===== src/rtl/lb_baud_ctrl.sv =====
// Baud-rate control for a UART link: holds the active rate selection,
// generates the baud tick from the table divisor, and defers CPU rate
// changes until the link is idle.
module lb_baud_ctrl #(
    parameter logic [3:0] RESET_SEL = 4'd4
) (
    input  logic        clk,
    input  logic        rst_n,
    input  logic        wrStrobe,
    input  logic [3:0]  wrData,
    input  logic        clrErr,
    input  logic        linkBusy,
    input  logic [19:0] counterValue,
    output logic [3:0]  baudSelect,
    output logic        baudTick,
    output logic        pending,
    output logic        changeDone,
    output logic        errInvalid
);

    typedef enum logic [1:0] {
        LOAD = 2'd0,
        RUN  = 2'd1,
        PEND = 2'd2
    } state_t;

    state_t      state;
    state_t      state_nx;
    logic [19:0] cnt;
    logic [19:0] cnt_nx;
    logic [3:0]  pend_sel;
    logic [3:0]  pend_sel_nx;
    logic [3:0]  sel_nx;
    logic        tick_nx;
    logic        pending_nx;
    logic        done_nx;
    logic        err_nx;
    logic        wr_valid;
    logic        wr_invalid;

    assign wr_valid   = wrStrobe && (wrData < 4'd12);
    assign wr_invalid = wrStrobe && (wrData >= 4'd12);

    // Next-state, divisor counter and output decode; a rejected write sets the
    // error flag and otherwise has no effect, and setting beats clearing.
    always_comb begin
        state_nx    = state;
        cnt_nx      = cnt;
        pend_sel_nx = pend_sel;
        sel_nx      = baudSelect;
        tick_nx     = 1'b0;
        pending_nx  = pending;
        done_nx     = 1'b0;
        err_nx      = wr_invalid ? 1'b1 : (clrErr ? 1'b0 : errInvalid);

        case (state)
            LOAD: begin
                cnt_nx  = counterValue;
                done_nx = 1'b1;
                if (wr_valid) begin
                    pend_sel_nx = wrData;
                    pending_nx  = 1'b1;
                    state_nx    = PEND;
                end else begin
                    state_nx = RUN;
                end
            end
            RUN, PEND: begin
                if (cnt == '0) begin
                    cnt_nx  = counterValue;
                    tick_nx = 1'b1;
                end else begin
                    cnt_nx = cnt - 20'd1;
                end
                if (wr_valid) begin
                    pend_sel_nx = wrData;
                    pending_nx  = 1'b1;
                    state_nx    = PEND;
                end else if ((state == PEND) && !linkBusy) begin
                    sel_nx     = pend_sel;
                    pending_nx = 1'b0;
                    state_nx   = LOAD;
                end
            end
            default: begin
                state_nx = LOAD;
            end
        endcase
    end

    // State and output registers; reset restarts from LOAD at the reset rate.
    always_ff @(posedge clk or negedge rst_n) begin
        if (!rst_n) begin
            state      <= LOAD;
            cnt        <= '0;
            pend_sel   <= RESET_SEL;
            baudSelect <= RESET_SEL;
            baudTick   <= 1'b0;
            pending    <= 1'b0;
            changeDone <= 1'b0;
            errInvalid <= 1'b0;
        end else begin
            state      <= state_nx;
            cnt        <= cnt_nx;
            pend_sel   <= pend_sel_nx;
            baudSelect <= sel_nx;
            baudTick   <= tick_nx;
            pending    <= pending_nx;
            changeDone <= done_nx;
            errInvalid <= err_nx;
        end
    end

endmodule

===== config.mk =====
export PLATFORM = ihp-sg13g2
export DESIGN_NAME = lb_baud_ctrl
export DESIGN_NICKNAME = d
export VERILOG_FILES = /design/src/rtl/lb_baud_ctrl.sv
export SDC_FILE = /design/constraint.sdc
export NUM_CORES = 1
export LEC_CHECK = 0
export ABC_AREA = 0
export BUFFER_PORTS_ARGS = -buffer_cell sg13g2_buf_2
export CORE_MARGIN = 25
export CORE_UTILIZATION = 45
export DETAILED_ROUTE_END_ITERATION = 10
export PLACE_DENSITY = 0.67
export SLEW_MARGIN = 10
export SYNTH_ARGS = -nofsm -noshare
export SYNTH_HDL_FRONTEND = slang
export SYNTH_SLANG_ARGS = --single-unit

===== constraint.sdc =====
create_clock -name clk -period 2.2 [get_ports clk]
set_clock_uncertainty 0.2 [all_clocks]
set_input_delay 0.44 -clock clk [delete_from_list [all_inputs] [get_ports clk]]
set_output_delay 0.44 -clock clk [all_outputs]
set_load 0.05 [all_outputs]

---- Yosys cells after proc, flatten, opt, wreduce, memory -nomap -nowiden ----
Index checks and enable logic that the tools add are counted.
operators by class
  bitwise gates (word level) .............. 1
  div/mod/pow operators ................... 0
  reduce and logical (&&, ||, !) cells .... 13
  shift operators ......................... 0
  magnitude comparators ................... 2
  add/subtract/negate cells ............... 1
  equal/unequal tests ..................... 4
  multipliers ............................. 0
  mux-type cells .......................... 15
operator list
  operator                                             count
  one-hot mux 20 bit (2 select lines)                  1
  logical NOT 20 bit                                   1
  2-to-1 mux 20 bit                                    1
  subtractor 20 x 1 -> 20 bit (second input constant)  1
  2-to-1 mux 1 bit                                     8
  2-to-1 mux 2 bit                                     3
  AND reduction 3 bit                                  2
  >= comparator 4 bit (second input constant)          1
  < comparator 4 bit (second input constant)           1
  one-hot mux 2 bit (2 select lines)                   1
  nonzero test 2 bit                                   2
  logical AND 1 bit                                    3
  != test 3 bit (second input constant)                1
  OR reduction 3 bit                                   1
  == test 2 x 1 -> 1 bit (second input constant)       1
  == test 2 bit (second input constant)                1
  logical NOT 2 bit                                    1
  != test 2 bit (second input constant)                1
  one-hot mux 1 bit (2 select lines)                   1
  AND reduction 2 bit                                  1
  OR reduction 2 bit                                   1
  logical NOT 1 bit                                    1
  NOT 1 bit                                            1
word-level totals
  word-level logic and storage cells ...... 44
  RAM bits ................................ 0
  memory bits (read-only) ................. 0
  memories kept ........................... 0
  bits of input ports ..................... 29
  register bits ........................... 34
  bits in latches ......................... 0

---- Logic depth before layout (Yosys ltp) ----
Gate-level depths: netlist (run 1).
  depth after elaboration ................. 5
  mapped depth ............................ 8

---- Worst setup path before layout (run 1) ----
OpenSTA, ideal clock, no wires.
  path kind ............................... register -> register
  start ................................... register cnt[0]
  end ..................................... register cnt[13]
  buffers on the path ..................... 2
  path slack .............................. 718 ps
  arrival ................................. 1,155 ps
  library setup time ...................... 127 ps
  stages on the path, launching flop included .. 8
  path through ............................ dfrbpq_1 -> nor4_2 -> nand3_1 -> buf_2 -> o21ai_1 -> and2_2 -> buf_8 -> a22oi_1
between the ends
  longest elaborated chain between the ends .. 3
  elaborated cells between the ends (all ways) .. 4
  those cells by class .................... add/sub (1); mux (2); reduce/logical (1)
RTL lines
  item                                                                      RTL line  source
  start, declared                                                           29        logic [19:0] cnt;
  start signal, assigned                                                    104       cnt <= cnt_nx;
  subtractor 20 x 1 -> 20 bit / logical NOT 20 bit (equally long branches)  73, 69
  2-to-1 mux 20 bit *                                                       69        if (cnt == '0) begin
  one-hot mux 20 bit (2 select lines) *                                     56        case (state)
Mark *: on every way between the ends. The rest lies on a longest branch, timed or not.
A chain may end at the register's enable or synchronous reset.

---- Final worst setup path (run 1) ----
  start ................................... register cnt[8]
  end ..................................... register cnt[6]
between the ends
  longest elaborated chain between the ends .. 3
RTL lines
  item                                 RTL line
  logical NOT 20 bit                   69
  2-to-1 mux 20 bit                    69
  one-hot mux 20 bit (2 select lines)  56
No other way between the ends.

==> impl_metrics.env, run 1 <==
export IMPL_status="finished, final reports clean"
export IMPL_criticalPathCategory="reg2reg"
export IMPL_crit_slowest_cell="nor4_1"
export IMPL_grt_usage_pct=5.247
export IMPL_drv_fanout=0
export IMPL_first_iter_violations=71
export IMPL_gp_congestion=0.4932
export IMPL_hold_slack_ns=0.09041
export IMPL_rows=23
export IMPL_first_pass_iters=4
export IMPL_clk_path_buf_depth=2
export IMPL_portBuffers=36
export IMPL_min_path_type="reg2reg"
export IMPL_pwr_density_cell_nw_per_um2=472.8
export IMPL_cts_tree="done"
export IMPL_rsz0062_at_grt="false"
export IMPL_fin_cells=291
export IMPL_crit_path_start_kind="flop"
export IMPL_p_leak_nw=241.8
export IMPL_die_y_um=139.1
export IMPL_drc_errors=0
export IMPL_wl_per_cell_um=24.85
export IMPL_fin_crit_sh_pct=80.05
export IMPL_viasPerCell=6.223
export IMPL_drv_slew=0
export IMPL_arrival_ns=1.66
export IMPL_holdPathStages=2
export IMPL_grt_first_pass_wirelength_um=11410
export IMPL_synth_cells=236
export IMPL_final_setup_tns_ns=0
export IMPL_max_stage_delay_ns=0.34
export IMPL_cts_buffers=9
export IMPL_layout_drive_gt1_share_pct=16.84
export IMPL_tightestPinTransition_ns=0.4068
export IMPL_end_kind="flop"
export IMPL_synth_top_area_share_pct=46.60
export IMPL_wl_um=7230
export IMPL_overflow=0
export IMPL_cts_max_level=3
export IMPL_holdPathEnd="pend_sel[2]"
export IMPL_crit_chain="nor4_1 -> nand3_1 -> o21ai_1 -> and2_2 -> buf_1 -> a22oi_1"
export IMPL_hold_violations=0
export IMPL_cts_setup_buffers=0
export IMPL_synth_warnings=1
export IMPL_synth_nets=265
export IMPL_synth_seq_cells=34
export IMPL_final_util_pct=53.07
export IMPL_grt_pass1_vias=1828
export IMPL_synth_top_area_cell="dfrbpq_1"
export IMPL_holdBufCountCts=0
export IMPL_die_area_um2=19360
export IMPL_final_antenna_net_count=0
export IMPL_ff2ff_path_depth=6
export IMPL_synth_area_um2=3574
export IMPL_insertion_delay_ns=0.22
export IMPL_gr_usage_metal2_pct=13.05
export IMPL_slew_headroom_pct=83.78
export IMPL_cp_startpoint="cnt[8]"
export IMPL_r2r_start="cnt[8]"
export IMPL_dpl_cell_count=276
export IMPL_grt_start_max_net_pins=9
export IMPL_antenna_found_initial=0
export IMPL_fill_cells=464
export IMPL_synth_cell_types=28
export IMPL_antenna_cells=0
export IMPL_synth_ff_type="dfrbpq_1"
export IMPL_metal3_usage_pct=8.451
export IMPL_ys_top_cells_by_area="dfrbpq_1 47%, o21ai_1 7.4%, nand3_1 6.1%"
export IMPL_yosysSeqAreaShare_pct=46.60
export IMPL_r2r_end="cnt[6]"
export IMPL_cts_root_buf="buf_4"
export IMPL_required_ns=2.10
export IMPL_die_x_um=139.1
export IMPL_r2r_setup_slack_ns=0.44
export IMPL_start_util_pct=46.55
export IMPL_max_cap_violations=0
export IMPL_clk_pin_slew_ns=0.04
export IMPL_dp_hpwl_um=5752
export IMPL_min_period_ns=1.761
export IMPL_core_um2=7679
export IMPL_layout_nets=316
export IMPL_tap_cells=0
export IMPL_vias=1811
export IMPL_fmax_mhz=567.8
export IMPL_grt_use_metal4_pct=0
export IMPL_cts_sinks=34
export IMPL_worstHoldStart="pend_sel[2]"
export IMPL_cts_resized=0
export IMPL_irDropWorstVdd_v=0.003586
export IMPL_cp_max_fo=8
export IMPL_area_growth_syn_to_layout_pct=14.01
export IMPL_busiest_layer="Metal2"
export IMPL_avgSynthCellArea_um2=15.15
export IMPL_io_pins=37
export IMPL_finalSetupViolations=0
==> synthesized netlist by cell type (2+ instances only) <==
cell,count
dfrbpq_1,34
o21ai_1,29
nand3_1,24
inv_1,21
a21oi_1,19
nand2_1,16
a22oi_1,12
nor2_1,11
nor3_1,10
buf_1,9
mux2_1,7
or2_1,6
nor4_1,4
or3_1,4
a21o_1,3
a221oi_1,3
and2_1,3
nand2b_1,3
nand4_1,3
and3_1,2
buf_2,2
nand3b_1,2
nor4_2,2
or4_1,2
xnor2_1,2
==> cells by family (layout without fill, tap and decap cells) <==
family	count (synthesis)	after routing	synth area share, %
AO/OA/AOI/OAI	66	66	18.11
XOR/XNOR	2	2	0.8123
flip-flops	34	34	46.60
buffers and inverters	33	88	6.194
multiplexers	7	7	3.554
AND/OR/NAND/NOR	94	94	24.72
==> where the power goes <==
group          internal [W]  switching [W]  total (W)
Sequential          0.00107       0.000117    0.00118
Clock              0.000158       0.000146   0.000304
Combinational      0.000173       0.000267   0.000440
==> state kept, by name (all words and copies together) (netlist names) <==
| register | cells |
|---|---|
| baudTick | 1 |
| pending | 1 |
| pend_sel | 4 |
| errInvalid | 1 |
| baudSelect | 4 |
| state | 2 |
| cnt | 20 |
| changeDone | 1 |
==> layer usage <==
metal,share of wire (%),vias to the layer above,wire (um)
Metal1,-,980,-
Metal2,55,807,3977
Metal3,44,24,3163
Metal4,1.2,0,89
Metal5,0,-,0
==> cell usage in the layout, fill, tap and decap left out, drive strengths merged <==
master  synthesis  final
a21o            3      3
a21oi          19     19
a221oi          3      3
a22oi          12     12
and2            4      4
and3            2      2
buf            12     61
dfrbpq         34     34
inv            21     27
mux2            7      7
nand2          16     16
nand2b          3      3
nand3          24     24
nand3b          2      2
nand4           3      3
nor2           11     11
nor2b           1      1
nor3           10     10
nor4            6      6
o21ai          29     29
or2             6      6
or3             4      4
or4             2      2
xnor2           2      2
==> metrics by stage <==
stage               total power [W]  worst slack [ns]  instance area (um2)
CTS                        0.001935            0.4735                 4075
finish                     0.001927            0.4389                 4075
floorplan                  0.001483            0.7181                 3574
detailed placement         0.001630            0.4870                 3912
global placement           0.001624            0.5369                 3912
global route               0.002031            0.2998                 4075
==> critical path: cells and delay by family, from the launching register on <==
kind | cells | cell delay (ns)
simple gates | 3 | 0.70
buf+inv | 1 | 0.19
compound gates | 2 | 0.34
flops | 1 | 0.21
==> worst max path at each step <==
| stage | to | slack [ns] | cells past startpoint |
|---|---|---|---|
| 2_1_floorplan | cnt[13] | 0.72 | 7 |
| 5_1_grt | cnt[6] | 0.30 | 6 |
| 6_report | cnt[6] | 0.44 | 6 |
| 4_1_cts | cnt[16] | 0.47 | 6 |
| 3_3_place_gp | cnt[2] | 0.54 | 6 |
| 3_5_place_dp | cnt[16] | 0.49 | 6 |
==> area by class of cell <==
class	instances	area, um2	share of cell area, %
clock buffer	9	130.6	3.206
clock inverter	6	32.66	0.8014
inverter	21	114.3	2.805
multi-input combinational	169	1687	41.41
sequential	34	1666	40.87
timing repair buffer	52	444.5	10.91
Note: power is estimated with default switching activity, not from simulation.
==> inputs of run 2 (changes only) <==
--- a/config.mk
+++ b/config.mk
@@ -10,7 +10,7 @@
 export CORE_MARGIN = 25
 export CORE_UTILIZATION = 45
 export DETAILED_ROUTE_END_ITERATION = 10
-export PLACE_DENSITY = 0.67
+export PLACE_DENSITY = 0.7
 export SLEW_MARGIN = 10
 export SYNTH_ARGS = -nofsm -noshare
 export SYNTH_HDL_FRONTEND = slang
==> constraint.sdc (replaced) <==
create_clock -name clk -period 1.49 [get_ports clk]
set_clock_uncertainty 0.2 [all_clocks]
set_input_delay 0.298 -clock clk [delete_from_list [all_inputs] [get_ports clk]]
set_output_delay 0.298 -clock clk [all_outputs]
set_load 0.05 [all_outputs]
==> run 2 against run 1 <==
Final cell count grew 15%. First-iteration DRC count grew 31%. Global-route usage increased by 0.36 points. Sequential share of layout area fell by 3.6 points. Worst hold slack worse by 0.075 ns. Clock-buffer cell count did not move. Critical path type unchanged. Largest power group unchanged. Highest routed layer is now Metal5.
==> impl_metrics.env, run 2 (synthesized netlist as in run 1, its figures left out) <==
export IMPL_hold_slack_ns=0.01570
export IMPL_max_cap_violations=0
export IMPL_rsz0062_at_grt="true"
export IMPL_drv_slew=0
export IMPL_final_antenna_net_count=0
export IMPL_vias=2034
export IMPL_hold_violations=0
export IMPL_crit_chain="nor4_2 -> buf_2 -> nand3_1 -> o21ai_1 -> and2_2 -> buf_1 -> a21o_1"
export IMPL_cp_max_fo=4
export IMPL_antenna_cells=0
export IMPL_arrival_ns=1.39
export IMPL_die_x_um=139.1
export IMPL_placed_area_um2=4168
export IMPL_crit_slowest_cell="nor4_2"
export IMPL_max_stage_delay_ns=0.21
export IMPL_cts_root_buf="buf_4"
export IMPL_p_leak_nw=220.5
export IMPL_criticalPathCategory="reg2reg"
export IMPL_clk_path_buf_depth=2
export IMPL_cts_tree="done"
export IMPL_total_power_w=0.002969
export IMPL_die_y_um=139.1
export IMPL_portBuffers=36
export IMPL_viasPerCell=6.090
export IMPL_cts_max_level=3
export IMPL_design_area_um2=4474
export IMPL_crit_path_start_kind="flop"
export IMPL_cts_buffers=9
export IMPL_first_iter_violations=93
export IMPL_layout_drive_gt1_share_pct=18.26
export IMPL_io_pins=37
export IMPL_die_area_um2=19360
export IMPL_final_setup_tns_ns=0
export IMPL_min_period_ns=1.481
export IMPL_grt_first_pass_wirelength_um=12300
export IMPL_wl_per_cell_um=23.71
export IMPL_core_um2=7679
export IMPL_required_ns=1.40
export IMPL_layout_commonest_cell="buf_1"
export IMPL_grt_usage_pct=5.611
export IMPL_start_util_pct=46.55
export IMPL_fmax_mhz=675.1
export IMPL_overflow=0
export IMPL_grt_pass1_vias=2015
export IMPL_fill_cells=444
export IMPL_dp_hpwl_um=6221
export IMPL_antenna_found_initial=0
export IMPL_tap_cells=0
export IMPL_finalSetupViolations=0
export IMPL_reg_top3="cnt x20, baudSelect x4, pend_sel x4"
export IMPL_clk_pin_slew_ns=0.04
export IMPL_first_pass_iters=4
export IMPL_final_cell_mix="50 x buf_1, 41 x buf_2, 34 x dfrbpq_1, 29 x o21ai_1, 27 x inv_1"
export IMPL_end_kind="flop"
export IMPL_layout_nets=359
export IMPL_largest_reg_flops=20
export IMPL_rows=23
export IMPL_irDropWorstVdd_v=0.007548
export IMPL_gp_congestion=0.5004
export IMPL_insertion_delay_ns=0.23
export IMPL_pwr_density_cell_nw_per_um2=663.6
export IMPL_largest_register="cnt"
export IMPL_drc_errors=0
export IMPL_area_growth_syn_to_layout_pct=25.18
export IMPL_fin_crit_sh_pct=99.42
export IMPL_status="finished, final reports clean"
export IMPL_wl_um=7919
export IMPL_slew_headroom_pct=90.26
export IMPL_min_path_type="in2reg"
export IMPL_cts_sinks=34
export IMPL_drv_fanout=0
export IMPL_grt_start_max_net_pins=9
export IMPL_tightestPinTransition_ns=0.2442
## run 2: cell types whose count changed in the layout (fill, tap and decap cells not counted), sizes merged
cell	delta
buf	+42
dlygate4sd3	+1
## run 2: metal layers
metal / GRT usage, % / wire (um) / vias to the layer above
Metal5: 0 / 111 / -
Metal4: 0.04695 / 269 / 10
Metal3: 8.976 / 3334 / 59
Metal2: 13.99 / 4203 / 901
Metal1: - / - / 1064
## run 2: critical path, delay by kind of cell, from the launching register on
family / cells / cell delay (ns)
and+or+nand+nor: 3 / 0.49
buffers and inverters: 2 / 0.23
DFF: 1 / 0.18
AOI/OAI and AO/OA: 2 / 0.26
## run 2: per-stage QoR
stage / setup slack [ns] / utilization [%] / std cells
after global placement: -0.03473 / 54.28 / 309
after CTS: 0.004010 / 56.83 / 326
after global routing: -0.07198 / 58.27 / 334
final: 0.008694 / 58.27 / 334
after floorplan: 0.008110 / - / 236
after detailed placement: -0.07181 / 54.28 / 309
## run 2: area by class of cell
type                            instances  area (um2)  share of cell area (%)
Clock inverter                          6       32.66                  0.7299
Sequential cell                        34        1666                   37.23
Timing Repair Buffer                   95       803.8                   17.96
Multi-Input combinational cell        169        1727                   38.61
Inverter                               21       114.3                   2.555
Clock buffer                            9       130.6                   2.920
## run 2: path summary, 6_finish.rpt
kind	end	start	cells after the start	slack, ns
worst max-delay path	cnt[19]	cnt[4]	7	0.009
worst min register to register	errInvalid	errInvalid	2	0.09
max in group asynchronous	cnt[15]	rst_n	2	0.69
worst min-delay path	state[0]	wrStrobe	2	0.02
min in group asynchronous	baudSelect[2]	rst_n	1	0.09
worst max register to register	cnt[19]	cnt[4]	7	0.009
## run 2: repair_timing
| item | 4_1_cts | 5_1_grt |
|---|---|---|
| pin swaps | 1 | 14 |
| hold buffers | 0 | 1 |
| gates cloned | 0 | 0 |
| setup endpoints to repair | 12 | 19 |
| gates resized for setup | 1 | 10 |
| hold endpoints to repair | 0 | 1 |
| setup buffers | 2 | 7 |
## run 2: where the power goes
group	switching, W	internal [W]
clock	0.000222	0.000233
sequential	0.000131	0.00157
combinational	0.000480	0.000330
total	0.000834	0.00214
==> inputs of run 3 (changes only) <==
--- a/config.mk
+++ b/config.mk
@@ -6,7 +6,8 @@
 export NUM_CORES = 1
 export LEC_CHECK = 0
 export ABC_AREA = 0
-export BUFFER_PORTS_ARGS = -buffer_cell sg13g2_buf_2
+export BUFFER_PORTS_ARGS = -buffer_cell sg13g2_buf_4
+export CORE_ASPECT_RATIO = 0.6
 export CORE_MARGIN = 25
 export CORE_UTILIZATION = 45
 export DETAILED_ROUTE_END_ITERATION = 10
==> run 3 against run 2 <==
Global-route usage up 0.24 points. Critical path depth unchanged. Cell area up 3.9%. Non-clock buffer count down 5. Die area up 1.5%. Register-to-register slack better by 0.05 ns. Via count down 0.15%. Combinational power up 9.6%. Maximum frequency up 3.7%. Critical path type unchanged. Largest cell class unchanged.
==> impl_metrics.env, run 3 (synthesized netlist as in run 1, its figures left out) <==
export IMPL_min_path_type="in2reg"
export IMPL_clk_pin_slew_ns=0.04
export IMPL_slew_headroom_pct=90.53
export IMPL_placed_area_um2=4371
export IMPL_max_cap_violations=0
export IMPL_vias=2031
export IMPL_finalSetupViolations=0
export IMPL_first_pass_iters=4
export IMPL_hold_slack_ns=0.02595
export IMPL_antenna_found_initial=0
export IMPL_drv_fanout=0
export IMPL_dpl_cell_count=307
export IMPL_arrival_ns=1.34
export IMPL_wl_um=8348
export IMPL_holdPathStages=2
export IMPL_antenna_cells=0
export IMPL_design_area_um2=4650
export IMPL_final_antenna_net_count=0
export IMPL_largest_register="cnt"
export IMPL_status="finished, final reports clean"
export IMPL_drv_slew=0
export IMPL_cts_root_buf="buf_4"
export IMPL_first_iter_violations=190
export IMPL_wl_per_cell_um=25.37
export IMPL_start_util_pct=48.69
export IMPL_largest_reg_flops=20
export IMPL_fin_crit_sh_pct=95.83
export IMPL_insertion_delay_ns=0.23
export IMPL_min_period_ns=1.428
export IMPL_irDropWorstVdd_v=0.01361
export IMPL_viasPerCell=6.173
export IMPL_portBuffers=36
export IMPL_grt_usage_pct=5.846
export IMPL_cp_max_fo=4
export IMPL_r2r_end="cnt[19]"
export IMPL_pwr_density_cell_nw_per_um2=656.4
export IMPL_io_pins=37
export IMPL_r2r_setup_slack_ns=0.06
export IMPL_wl_metal4_um=251
export IMPL_p_leak_nw=196.7
export IMPL_route_layer_metal2_wl_um=3715
export IMPL_rsz0062_at_grt="true"
export IMPL_layout_commonest_cell="buf_4"
export IMPL_reg_top3="cnt x20, baudSelect x4, pend_sel x4"
export IMPL_cts_max_level=3
export IMPL_total_power_w=0.003052
export IMPL_crit_path_start_kind="flop"
export IMPL_core_um2=7341
export IMPL_end_kind="flop"
export IMPL_area_growth_syn_to_layout_pct=30.10
export IMPL_ff2ff_path_depth=7
export IMPL_grt_first_pass_wirelength_um=12830
export IMPL_die_area_um2=19650
export IMPL_cts_buffers=9
export IMPL_tap_cells=0
export IMPL_layout_drive_gt1_share_pct=19.45
export IMPL_dp_hpwl_um=6592
export IMPL_fin_cells=329
export IMPL_holdPathEnd="state[0]"
export IMPL_gp_congestion=0.4713
export IMPL_cts_tree="done"
export IMPL_hold_violations=0
export IMPL_fill_cells=384
export IMPL_required_ns=1.40
export IMPL_grt_start_max_net_pins=9
export IMPL_r2r_start="cnt[2]"
export IMPL_drc_errors=0
export IMPL_final_setup_tns_ns=0
export IMPL_clk_path_buf_depth=2
export IMPL_die_x_um=165.1
export IMPL_cts_sinks=34
export IMPL_overflow=0
export IMPL_layout_nets=354
export IMPL_tightestPinTransition_ns=0.2374
export IMPL_rows=17
export IMPL_fmax_mhz=700.3
export IMPL_criticalPathCategory="reg2reg"
export IMPL_metal3WireLength_um=4382
export IMPL_final_cell_mix="45 x buf_4, 44 x buf_1, 33 x dfrbpq_1, 29 x o21ai_1, 27 x inv_1"
export IMPL_die_y_um=119.0
export IMPL_grt_pass1_vias=2066
export IMPL_worstHoldStart="wrStrobe"
-- run 3: cell count changes in the layout (fill, tap and decap cells not counted) --
cell	previous run	this run
a21oi_2	0	1
buf_8	1	3
dfrbpq_1	34	33
buf_1	50	44
nor2_1	10	11
buf_2	41	7
nor2_2	1	0
a21oi_1	19	18
dfrbpq_2	0	1
buf_4	11	45
dlygate4sd3_1	1	0
-- run 3: through the flow --
stage                     setup WS (ns)  util [%]
after floorplan                0.008110         -
after global placement          0.01665     59.54
after detailed placement       -0.02796     59.54
after CTS                       0.04066     61.99
after global routing           -0.03345     63.35
final                           0.06211     63.35
-- run 3: final cells by class --
| class | instances | area [um2] | area share (%) |
|---|---|---|---|
| clock buffers | 9 | 130.6 | 2.809 |
| clock inverters | 6 | 32.66 | 0.7023 |
| inverters | 21 | 114.3 | 2.458 |
| multi-input cells | 169 | 1729 | 37.18 |
| flip-flops and latches | 34 | 1667 | 35.86 |
| repair buffers | 90 | 976.1 | 20.99 |
-- run 3: what timing repair did --
action	in CTS	in global routing
gates resized for setup	0	10
setup buffers	2	5
endpoints found under the setup margin	1	20
pin swaps	1	9
hold buffers	0	0
-- run 3: report_power, final --
| part | internal, W | switching, W |
|---|---|---|
| clock network | 0.000233 | 0.000228 |
| logic | 0.000380 | 0.000507 |
| registers | 0.00158 | 0.000128 |
| total | 0.00219 | 0.000864 |
-- run 3: worst max path at each step --
stage	end	slack [ns]	cells past startpoint	from
after floorplan	cnt[13]	0.008	7	cnt[0]
after global routing	cnt[13]	-0.03	7	cnt[9]
after detailed placement	cnt[15]	-0.03	6	cnt[14]
after global placement	cnt[15]	0.02	6	cnt[14]
after CTS	cnt[10]	0.04	7	cnt[9]
final	cnt[19]	0.06	7	cnt[2]
-- run 3: worst max-delay path, cell delays in order (launching register included) --
cell,delay [ns]
dfrbpq_2,0.20
nor4_2,0.21
buf_2,0.15
nand3_1,0.09
o21ai_1,0.13
and2_2,0.16
buf_1,0.08
a21o_1,0.09
-- run 3: routing by layer --
metal / vias up / part of all wire [%] / global-route usage [%]
Metal1: 1053 / - / -
Metal2: 934 / 45 / 11.98
Metal3: 44 / 52 / 11.41
Metal4: 0 / 3.0 / 0
Metal5: - / 0 / 0
